File: config.mk
export PLATFORM = asap7
export DESIGN_NAME = portal_indication_arbiter_flat
export DESIGN_NICKNAME = d
export VERILOG_FILES = /design/src/rtl/portal_indication_arbiter_if.sv /design/src/rtl/portal_indication_arbiter.sv /design/src/flat_wrapper.sv
export SDC_FILE = /design/constraint.sdc
export NUM_CORES = 1
export LEC_CHECK = 0
export BUFFER_PORTS_ARGS = -buffer_cell BUFx2_ASAP7_75t_R
export CORE_ASPECT_RATIO = 1.25
export CORE_MARGIN = 1
export CORE_UTILIZATION = 55
export CORNER = WC
export DETAILED_ROUTE_END_ITERATION = 7
export GPL_TIMING_DRIVEN = 1
export PLACE_DENSITY = 0.92
export REMOVE_ABC_BUFFERS = 1
export SLEW_MARGIN = 30
export SYNTH_ARGS = -nofsm -noshare
export SYNTH_HDL_FRONTEND = slang
export SYNTH_SLANG_ARGS = --single-unit
export TNS_END_PERCENT = 30
File: constraint.sdc
# times in ps, capacitances in fF
create_clock -name CLK -period 540 [get_ports CLK]
set_clock_uncertainty 10 [all_clocks]
set_input_delay 0 -clock CLK [delete_from_list [all_inputs] [get_ports CLK]]
set_output_delay 0 -clock CLK [all_outputs]
set_load 1 [all_outputs]
File: src/rtl/portal_indication_arbiter_if.sv
// Source-side FIFO handshakes and host-side portal indication/interrupt signals.
// master = arbiter view, slave = surrounding sources and host.
interface portal_indication_arbiter_if #(
  parameter int unsigned NUM_SRC = 4,
  parameter int unsigned DATA_W  = 32
);
  logic [NUM_SRC-1:0]        src_notEmpty;
  logic [NUM_SRC*DATA_W-1:0] src_first;
  logic [NUM_SRC-1:0]        EN_src_deq;

  logic                      RDY_ind_first;
  logic [DATA_W-1:0]         ind_first;
  logic [15:0]               ind_methodNumber;
  logic                      RDY_ind_deq;
  logic                      EN_ind_deq;
  logic                      RDY_ind_notEmpty;
  logic                      ind_notEmpty;

  logic                      EN_intr_enable;
  logic                      intr_enable_v;
  logic                      RDY_intr_status;
  logic                      intr_status;
  logic                      RDY_intr_channel;
  logic [31:0]               intr_channel;

  modport master (
    input  src_notEmpty, src_first, EN_ind_deq, EN_intr_enable, intr_enable_v,
    output EN_src_deq, RDY_ind_first, ind_first, ind_methodNumber, RDY_ind_deq,
           RDY_ind_notEmpty, ind_notEmpty, RDY_intr_status, intr_status,
           RDY_intr_channel, intr_channel
  );

  modport slave (
    output src_notEmpty, src_first, EN_ind_deq, EN_intr_enable, intr_enable_v,
    input  EN_src_deq, RDY_ind_first, ind_first, ind_methodNumber, RDY_ind_deq,
           RDY_ind_notEmpty, ind_notEmpty, RDY_intr_status, intr_status,
           RDY_intr_channel, intr_channel
  );
endinterface

File: src/rtl/portal_indication_arbiter.sv
// Round-robin merge of NUM_SRC indication sources into one tagged output FIFO
// feeding the portal first/deq/interrupt interface.
module portal_indication_arbiter #(
  parameter int unsigned NUM_SRC = 4,
  parameter int unsigned DATA_W  = 32,
  parameter int unsigned DEPTH   = 4,
  parameter int unsigned CHANNEL = 0
) (
  input logic                    CLK,
  input logic                    RST_N,
  portal_indication_arbiter_if.master bus
);

  localparam int unsigned IDX_W = (NUM_SRC > 1) ? $clog2(NUM_SRC) : 1;
  localparam int unsigned PTR_W = $clog2(DEPTH);
  localparam int unsigned CNT_W = PTR_W + 1;

  logic [IDX_W-1:0]  rr_ptr;
  logic [IDX_W-1:0]  grant_idx;
  logic              grant_valid;
  logic              space;
  logic              do_enq;
  logic              do_deq;
  logic [PTR_W-1:0]  rd_ptr;
  logic [PTR_W-1:0]  wr_ptr;
  logic [CNT_W-1:0]  count;
  logic              intr_en;
  logic              not_empty;

  logic [DATA_W-1:0] src_word [NUM_SRC];
  logic [DATA_W-1:0] data_mem [DEPTH];
  logic [IDX_W-1:0]  idx_mem  [DEPTH];

  for (genvar i = 0; i < NUM_SRC; i++) begin : g_src_word
    assign src_word[i] = bus.src_first[i*DATA_W +: DATA_W];
  end

  // First non-empty source scanning upward from rr_ptr, modulo NUM_SRC
  always_comb begin
    int unsigned cand;
    grant_valid = 1'b0;
    grant_idx   = '0;
    cand        = 0;
    for (int unsigned k = 0; k < NUM_SRC; k++) begin
      cand = 32'(rr_ptr) + k;
      if (cand >= NUM_SRC) cand = cand - NUM_SRC;
      if (!grant_valid && bus.src_notEmpty[IDX_W'(cand)]) begin
        grant_valid = 1'b1;
        grant_idx   = IDX_W'(cand);
      end
    end
  end

  // Space from registered count only, so EN_ind_deq never reaches EN_src_deq
  assign space     = (count < CNT_W'(DEPTH));
  assign do_enq    = RST_N & space & grant_valid;
  assign do_deq    = bus.EN_ind_deq & (count != '0);
  assign not_empty = (count != '0);

  always_comb begin
    bus.EN_src_deq = '0;
    if (do_enq) bus.EN_src_deq[grant_idx] = 1'b1;
  end

  always_ff @(posedge CLK or negedge RST_N) begin
    if (!RST_N) begin
      rr_ptr  <= '0;
      rd_ptr  <= '0;
      wr_ptr  <= '0;
      count   <= '0;
      intr_en <= 1'b0;
    end else begin
      if (do_enq) begin
        wr_ptr <= wr_ptr + 1'b1;
        rr_ptr <= (grant_idx == IDX_W'(NUM_SRC - 1)) ? '0 : grant_idx + 1'b1;
      end
      if (do_deq) rd_ptr <= rd_ptr + 1'b1;
      case ({do_enq, do_deq})
        2'b10:   count <= count + 1'b1;
        2'b01:   count <= count - 1'b1;
        default: count <= count;
      endcase
      if (bus.EN_intr_enable) intr_en <= bus.intr_enable_v;
    end
  end

  // Storage carries no reset; validity is tracked by count
  always_ff @(posedge CLK) begin
    if (do_enq) begin
      data_mem[wr_ptr] <= src_word[grant_idx];
      idx_mem[wr_ptr]  <= grant_idx;
    end
  end

  assign bus.RDY_ind_first    = not_empty;
  assign bus.ind_first        = data_mem[rd_ptr];
  assign bus.ind_methodNumber = 16'(idx_mem[rd_ptr]);
  assign bus.RDY_ind_deq      = not_empty;
  assign bus.RDY_ind_notEmpty = 1'b1;
  assign bus.ind_notEmpty     = not_empty;
  assign bus.RDY_intr_status  = 1'b1;
  assign bus.intr_status      = not_empty & intr_en;
  assign bus.RDY_intr_channel = 1'b1;
  assign bus.intr_channel     = 32'(CHANNEL);

endmodule

File: src/flat_wrapper.sv
// flat-port wrapper written by rule: the top's interface ports become plain ports
module portal_indication_arbiter_flat 
#(
  parameter int unsigned NUM_SRC = 4,
  parameter int unsigned DATA_W  = 32,
  parameter int unsigned DEPTH   = 4,
  parameter int unsigned CHANNEL = 0
)
  (CLK, RST_N, bus_src_notEmpty, bus_src_first, bus_EN_ind_deq, bus_EN_intr_enable, bus_intr_enable_v, bus_EN_src_deq, bus_RDY_ind_first, bus_ind_first, bus_ind_methodNumber, bus_RDY_ind_deq, bus_RDY_ind_notEmpty, bus_ind_notEmpty, bus_RDY_intr_status, bus_intr_status, bus_RDY_intr_channel, bus_intr_channel);
  portal_indication_arbiter_if #(.NUM_SRC(NUM_SRC), .DATA_W(DATA_W)) bus_i ();
  input logic CLK;
  input logic RST_N;
  input wire logic [$bits(bus_i.src_notEmpty)-1:0] bus_src_notEmpty;
  input wire logic [$bits(bus_i.src_first)-1:0] bus_src_first;
  input wire logic [$bits(bus_i.EN_ind_deq)-1:0] bus_EN_ind_deq;
  input wire logic [$bits(bus_i.EN_intr_enable)-1:0] bus_EN_intr_enable;
  input wire logic [$bits(bus_i.intr_enable_v)-1:0] bus_intr_enable_v;
  output wire logic [$bits(bus_i.EN_src_deq)-1:0] bus_EN_src_deq;
  output wire logic [$bits(bus_i.RDY_ind_first)-1:0] bus_RDY_ind_first;
  output wire logic [$bits(bus_i.ind_first)-1:0] bus_ind_first;
  output wire logic [$bits(bus_i.ind_methodNumber)-1:0] bus_ind_methodNumber;
  output wire logic [$bits(bus_i.RDY_ind_deq)-1:0] bus_RDY_ind_deq;
  output wire logic [$bits(bus_i.RDY_ind_notEmpty)-1:0] bus_RDY_ind_notEmpty;
  output wire logic [$bits(bus_i.ind_notEmpty)-1:0] bus_ind_notEmpty;
  output wire logic [$bits(bus_i.RDY_intr_status)-1:0] bus_RDY_intr_status;
  output wire logic [$bits(bus_i.intr_status)-1:0] bus_intr_status;
  output wire logic [$bits(bus_i.RDY_intr_channel)-1:0] bus_RDY_intr_channel;
  output wire logic [$bits(bus_i.intr_channel)-1:0] bus_intr_channel;
  assign bus_i.src_notEmpty = bus_src_notEmpty;
  assign bus_i.src_first = bus_src_first;
  assign bus_i.EN_ind_deq = bus_EN_ind_deq;
  assign bus_i.EN_intr_enable = bus_EN_intr_enable;
  assign bus_i.intr_enable_v = bus_intr_enable_v;
  assign bus_EN_src_deq = bus_i.EN_src_deq;
  assign bus_RDY_ind_first = bus_i.RDY_ind_first;
  assign bus_ind_first = bus_i.ind_first;
  assign bus_ind_methodNumber = bus_i.ind_methodNumber;
  assign bus_RDY_ind_deq = bus_i.RDY_ind_deq;
  assign bus_RDY_ind_notEmpty = bus_i.RDY_ind_notEmpty;
  assign bus_ind_notEmpty = bus_i.ind_notEmpty;
  assign bus_RDY_intr_status = bus_i.RDY_intr_status;
  assign bus_intr_status = bus_i.intr_status;
  assign bus_RDY_intr_channel = bus_i.RDY_intr_channel;
  assign bus_intr_channel = bus_i.intr_channel;
  portal_indication_arbiter #(.NUM_SRC(NUM_SRC), .DATA_W(DATA_W), .DEPTH(DEPTH), .CHANNEL(CHANNEL)) u_core (.CLK(CLK), .RST_N(RST_N), .bus(bus_i));
endmodule
==> run metrics, run 1 <==
Core Util, Final 69.4%; Critical path buffers and inverters 2; dpl cell area around 160 µm²; CP top delay family buffers and inverters; CTS tree done; Fmax approximately 1.9 GHz; Core Area between 200 and 300 µm²; synth top area cells DFFHQNx1 27%, AO31x2 21%, AO211x2 10%; flop2flop setup slack about 17 ps; Worst-path clk slew ~26 ps; die area 333 µm²; clk sinks between 100 and 150; All-Layer GR Usage 12.8%; first-pass GRT wire length about 5400 µm; critical path fanouts, max 66; Slew headroom 31.2%; First DRT Iteration DRCs approximately 190; synthesized instance count slightly below 1,000; I/O Pins approximately 230; Mean Syn Cell Area around 0.15 µm²; antenna viol nets, final 0; Remaining DRCs 0; synthesis-stage register bit count 146; sequential cell area fraction in the yosys report about 30%; RD Place Congestion roughly 0.55; final number of hold-violating endpoints 0; WP data arrival 517 ps; Fill cells 968; H-tree depth 4; status finished clean; Synth cell types 29; Die Ht slightly above 20 µm; Synth Warn # 1; Site Rows 66; largest net degree at the start of global routing between 70 and 80; worst min path class primary input to flop; Critical Path Slowest Stage Cell BUFx5; TritonCTS buffer count 17; Nets between 1,500 and 2,000; share of layout cells above drive strength 1 59.8%; Crit Path Category flop to output pin; ys flop type DFFHQNx1; Final Instance Area roughly 180 µm²; Req. time, crit path approximately 530 ps; Power Dens Cells 11,400 nW/µm²; fraction of registers with async set/reset between 6 and 7%; final setup violation count 0; Worst Setup End Kind output pin; routed len/inst roughly 2.3 µm; Bufs on Longest Clock Path 2; CP Cell Sequence BUFx5 -> NOR2x1 -> AO21x1 -> AO21x1 -> BUFx2; Worst-Skew Late Latency 125 ps; slowest stage delay, CP between 100 and 150 ps; M4 wire length ~410 µm; initial core utilization between 50% and 60%; PortBufs about 180; grt total ovfl 0; DP Cell Count roughly 1,200; Inserted Diodes 0; Least-Margin Pin Slew about 220 ps; synthesized cell area 145 µm²; fin cells 1,514; max-slew violation count 0; top-area cell type share of the netlist area between 20% and 30%; root buffer cell BUFx4; leakage between 1500 and 2000 nW; Routed M2 length ~1100 µm; via count about 11,000; PnR Total Power ~2 mW; WHS about 3.8 ps; Die W roughly 17 µm; area delta synth->final 23.3%; final period utilization 97.6%; vias in the first global route around 11,000; M3 routed wirelength between 1500 and 2000 µm; Startpoint Class flop; Avg Vias per Cell roughly 7.3; Pre-Repair DR Iteration Count 4; crit-path most repeated cell AO21x1; dominant cell type by area after synthesis DFFHQNx1; Tmin final approximately 530 ps; Peak supply drop 4120 µV; DP HPWL between 2000 and 2500 µm; final wirelength around 3500 µm; max-cap violations 0
## metrics by stage
step	setup WS (ps)	TNS, ps
global placement	67.6	0
finish	13.1	0
floorplan	-463	-75143
detailed placement	63.6	0
CTS	0.216	0
global route	-0.226	-0.411
## cell type report
| class | count | area [µm²] | share of cell area (%) |
|---|---|---|---|
| tie | 59 | 2.58 | 1.44 |
| tap | 132 | 3.85 | 2.15 |
| clock buffer | 23 | 4.67 | 2.61 |
| multi-input combinational | 619 | 86.1 | 48.1 |
| clock inverter | 9 | 0.802 | 0.448 |
| inverter | 79 | 3.48 | 1.95 |
| timing repair buffer | 447 | 34.0 | 19.0 |
| sequential | 146 | 43.4 | 24.3 |
## flip-flops by register name, indices dropped and copies added (netlist names)
register and count:
u_core.idx_mem 8, u_core.rd_ptr 2, u_core.data_mem 128, u_core.count 3, u_core.wr_ptr 2, u_core.rr_ptr 2
u_core.intr_en 1
## power breakdown
| group | internal, mW | switching, mW | total (mW) |
|---|---|---|---|
| combinational | 0.622 | 0.572 | 1.20 |
| clock | 0.148 | 0.105 | 0.253 |
| sequential | 0.495 | 0.0939 | 0.590 |
| total | 1.27 | 0.770 | 2.04 |
## cells in the final DEF (no fill, tap or decap), types with 2 or more instances in the layout
cell type | netlist | routed
BUFx10 | 0 | 17
AND3x1 | 12 | 12
TIELOx1 | 1 | 46
BUFx6f | 19 | 9
AND2x2 | 34 | 34
OR3x1 | 2 | 2
AO31x2 | 128 | 128
AO211x2 | 64 | 64
OA21x2 | 8 | 8
BUFx2 | 98 | 428
INVx6 | 0 | 2
BUFx3 | 19 | 5
BUFx5 | 0 | 6
TIEHIx1 | 1 | 13
DFFHQNx1 | 136 | 136
OAI21x1 | 3 | 3
DFFASRHQNx1 | 10 | 10
NAND2x1 | 40 | 40
BUFx24 | 0 | 2
NOR2x1 | 137 | 137
INVx2 | 1 | 2
XNOR2x2 | 7 | 7
AO21x1 | 78 | 77
INVx5 | 0 | 2
INVx3 | 0 | 5
INVx1 | 78 | 77
OA211x2 | 99 | 99
## synthesized netlist by cell type, types with 7 or more instances
cell / n
AND2x2: 34
AND3x1: 12
AO211x2: 64
AO21x1: 78
AO31x2: 128
BUFx2: 98
BUFx3: 19
BUFx6f: 19
DFFASRHQNx1: 10
DFFHQNx1: 136
INVx1: 78
NAND2x1: 40
NOR2x1: 137
OA211x2: 99
OA21x2: 8
XNOR2x2: 7
## path summary, 6_finish.rpt
check,start,to,depth (start not counted)
worst max register to register,u_core.rr_ptr[1],u_core.data_mem[1][3],7
worst min-delay path,bus_src_first[70],u_core.data_mem[0][6],5
worst min register to register,u_core.idx_mem[3][0],u_core.idx_mem[3][0],2
min in group asynchronous,RST_N,u_core.intr_en,7
worst max-delay path,u_core.rd_ptr[0],bus_ind_first[4],5
max in group asynchronous,RST_N,u_core.wr_ptr[0],7
## layer usage
layer | part of all wire, % | vias up | track usage, %
M3 | 52 | 861 | 28.0
M2 | 31 | 5862 | 26.0
M4 | 11 | 179 | 3.66
M7 | 0 | - | 0
M6 | 0 | 0 | 0
M5 | 5.3 | 0 | 4.22
M1 | - | 4151 | -
## worst min-delay path, cell delays in order
cell	delay [ps]
BUFx2	23
OA211x2	51
AO211x2	34
AO31x2	28
BUFx2	25
## cell families after synthesis
kind of cell	count (synthesis)	synth area share, %
other cells	2	0.0603
simple gates	229	13.9
xor+xnor	7	0.774
buf+inv	219	10.7
compound gates	383	44.6
flops	146	30.0
## repair_timing
action / 4_1_cts / 5_1_grt
setup buffers: 0 / 7
endpoints found under the setup margin: 2 / 12
resized for setup: 4 / 8
endpoints found under the hold margin: 145 / 3
hold buffers: 228 / 3
(Power assumes the default switching activity.)
==> run 2: changes to the inputs <==
--- a/config.mk
+++ b/config.mk
@@ -10,6 +10,7 @@
 export CORE_MARGIN = 1
 export CORE_UTILIZATION = 55
 export CORNER = WC
+export CTS_BUF_LIST = BUFx8_ASAP7_75t_R
 export DETAILED_ROUTE_END_ITERATION = 7
 export GPL_TIMING_DRIVEN = 1
 export PLACE_DENSITY = 0.92
==> run metrics, run 2 (synthesis results as in run 1) <==
CTS tree done; I/O Pins 228 (unchanged); Peak supply drop 3400 µV (-18%); slowest stage delay, CP 124 ps (+24 ps); hold wc startpoint bus_src_first[112]; Crit Path Category flop to output pin; Worst-Skew Late Latency 91 ps (-35 ps); PnR Total Power 1.93 mW (-5.4%); leakage 1690 nW (-7.2%); DP Worst Slack 63.6 ps (unchanged); Core Util, Final 65.9% (-3.4 points); top routing layer in use M7; Bufs on Longest Clock Path 2 (unchanged); Die Ht 20.2 µm (unchanged); Tmin final 569 ps (+42.5 ps); first-pass GRT wire length 4990 µm (-7.8%); flop2flop setup slack 8 ps (-9 ps); grt total ovfl 0 (unchanged); First DRT Iteration DRCs 198 (+2.6%); critical path fanouts, max 65 (-1.5%); Fmax 1.76 GHz (-7.5%); final setup violation count 2 (+2); Startpoint Class flop; clk sinks 146 (unchanged); Levels on crit path 5 (unchanged); Worst Setup End Kind output pin; Critical R2R Capture u_core.data_mem[3][10]; root buffer cell BUFx8; antenna viol nets, final 0 (unchanged); final setup margin -29.4 ps (-42.5 ps); setup TNS -58.5 ps (-58.5 ps); PortBufs 178 (unchanged); WHS 2.59 ps (-1.22 ps); vias in the first global route 10,100 (-7.9%); max-cap violations 0 (unchanged); DP HPWL 2080 µm (unchanged); CP Cell Sequence AO21x2 -> BUFx5 -> OA21x2 -> AND3x1 -> BUFx2; commonest cells after routing, fill and taps aside 319 x BUFx2, 137 x NOR2x1, 136 x DFFHQNx1; Worst Reg-to-Reg Cells 6 (-1); Worst-path clk slew 27 ps (about the same); failing checks setup timing; hold path endpoint u_core.data_mem[0][16]; final wirelength 3280 µm (-7.3%); Inserted Diodes 0 (unchanged); Core Area 258 µm² (unchanged); Largest register FFs 128 (unchanged); Fill cells 1,034 (+6.8%); Pre-Repair DR Iteration Count 4 (unchanged); RD Place Congestion 0.551 (unchanged); Req. time, crit path 530 ps (about the same); area delta synth->final 17.2%; commonest non-fill, non-tap cell in the layout BUFx2; WP data arrival 559 ps (+43 ps); Power Dens Cells 11,300 nW/µm² (-0.49%); M3 routed wirelength 1680 µm (-9.2%); Nets 1,401 (-7.0%); Top Registers u_core.data_mem x128, u_core.idx_mem x8, u_core.count x3; RSZ-0062 raised after global routing false; Min-Delay Path Depth 4 (-1); largest net degree at the start of global routing 73 (unchanged); worst r2r src u_core.rr_ptr[1]; CP top delay family compound AO/OA/AOI/OAI gates; All-Layer GR Usage 11.8% (-0.96 points); Top reg by flops u_core.data_mem; via count 10,300 (-6.7%); TritonCTS buffer count 17 (unchanged); Slew headroom 18.5% (-13 points); routed len/inst 2.33 µm (-0.41%); Avg Vias per Cell 7.32 (+0.28%); Routed M2 length 1080 µm (-1.7%); status finished with violations; max-slew violation count 0 (unchanged); share of layout cells above drive strength 1 56.2% (-3.5 points); Critical Path Slowest Stage Cell DFFASRHQNx1; final number of hold-violating endpoints 0 (unchanged); worst min path class primary input to flop; initial core utilization 56.2% (unchanged); Least-Margin Pin Slew 261 ps (+40.6 ps); H-tree depth 4 (unchanged); Die W 16.5 µm (unchanged); Remaining DRCs 0 (unchanged); Critical path buffers and inverters 2 (unchanged); Site Rows 66 (unchanged); M4 wire length 356 µm (-12%); die area 333 µm² (unchanged); final period utilization 105% (+7.9 points)
run 2: stage by stage:
stage / area [µm²] / std cells
floorplan: 136 / 903
global placement: 155 / 1240
detailed placement: 155 / 1242
CTS: 168 / 1388
global route: 170 / 1409
finish: 170 / 1409
run 2: cell type report:
cell class	instances	area [µm²]	area share, %
repair buffers	342	26.5	15.6
flip-flops and latches	146	43.4	25.6
inverters	79	3.48	2.05
clock inverters	15	1.17	0.686
multi-input cells	619	86.1	50.6
tie cells	59	2.58	1.52
clock buffers	17	2.97	1.75
well taps	132	3.85	2.26
run 2: worst max-delay path by stage:
stage	startpoint	to	slack, ps
3_5_place_dp	u_core.rr_ptr[1]	u_core.data_mem[1][7]	64
4_1_cts	u_core.rr_ptr[1]	bus_EN_src_deq[2]	4
3_3_place_gp	u_core.rr_ptr[1]	u_core.rr_ptr[1]	68
6_report	u_core.rr_ptr[1]	bus_EN_src_deq[2]	-29
2_1_floorplan	u_core.rd_ptr[0]	bus_ind_first[0]	-463
5_1_grt	u_core.rr_ptr[1]	bus_EN_src_deq[2]	6
run 2: metal layers:
metal	track usage (%)	vias up
M6	0	2
M4	3.62	162
M2	24.7	5502
M7	0	-
M5	3.98	2
M3	25.1	706
M1	-	3941
run 2: power by group:
| part | leakage [nW] | internal (mW) | switching (mW) |
|---|---|---|---|
| Combinational | 1180 | 0.596 | 0.552 |
| Sequential | 437 | 0.495 | 0.0908 |
| Clock | 73.8 | 0.0927 | 0.100 |
run 2: worst register-to-register path: cells and delay by family, from the launching register on:
family,cells,stage delay [ps]
compound gates,4,309
buf+inv,2,84
flops,1,124
run 2: repair_timing:
item                                    4_1_cts  5_1_grt
endpoints found under the setup margin        0        2
setup buffers                                 0        0
hold buffers                                114       18
gates resized for setup                       0        2
endpoints found under the hold margin       142       20
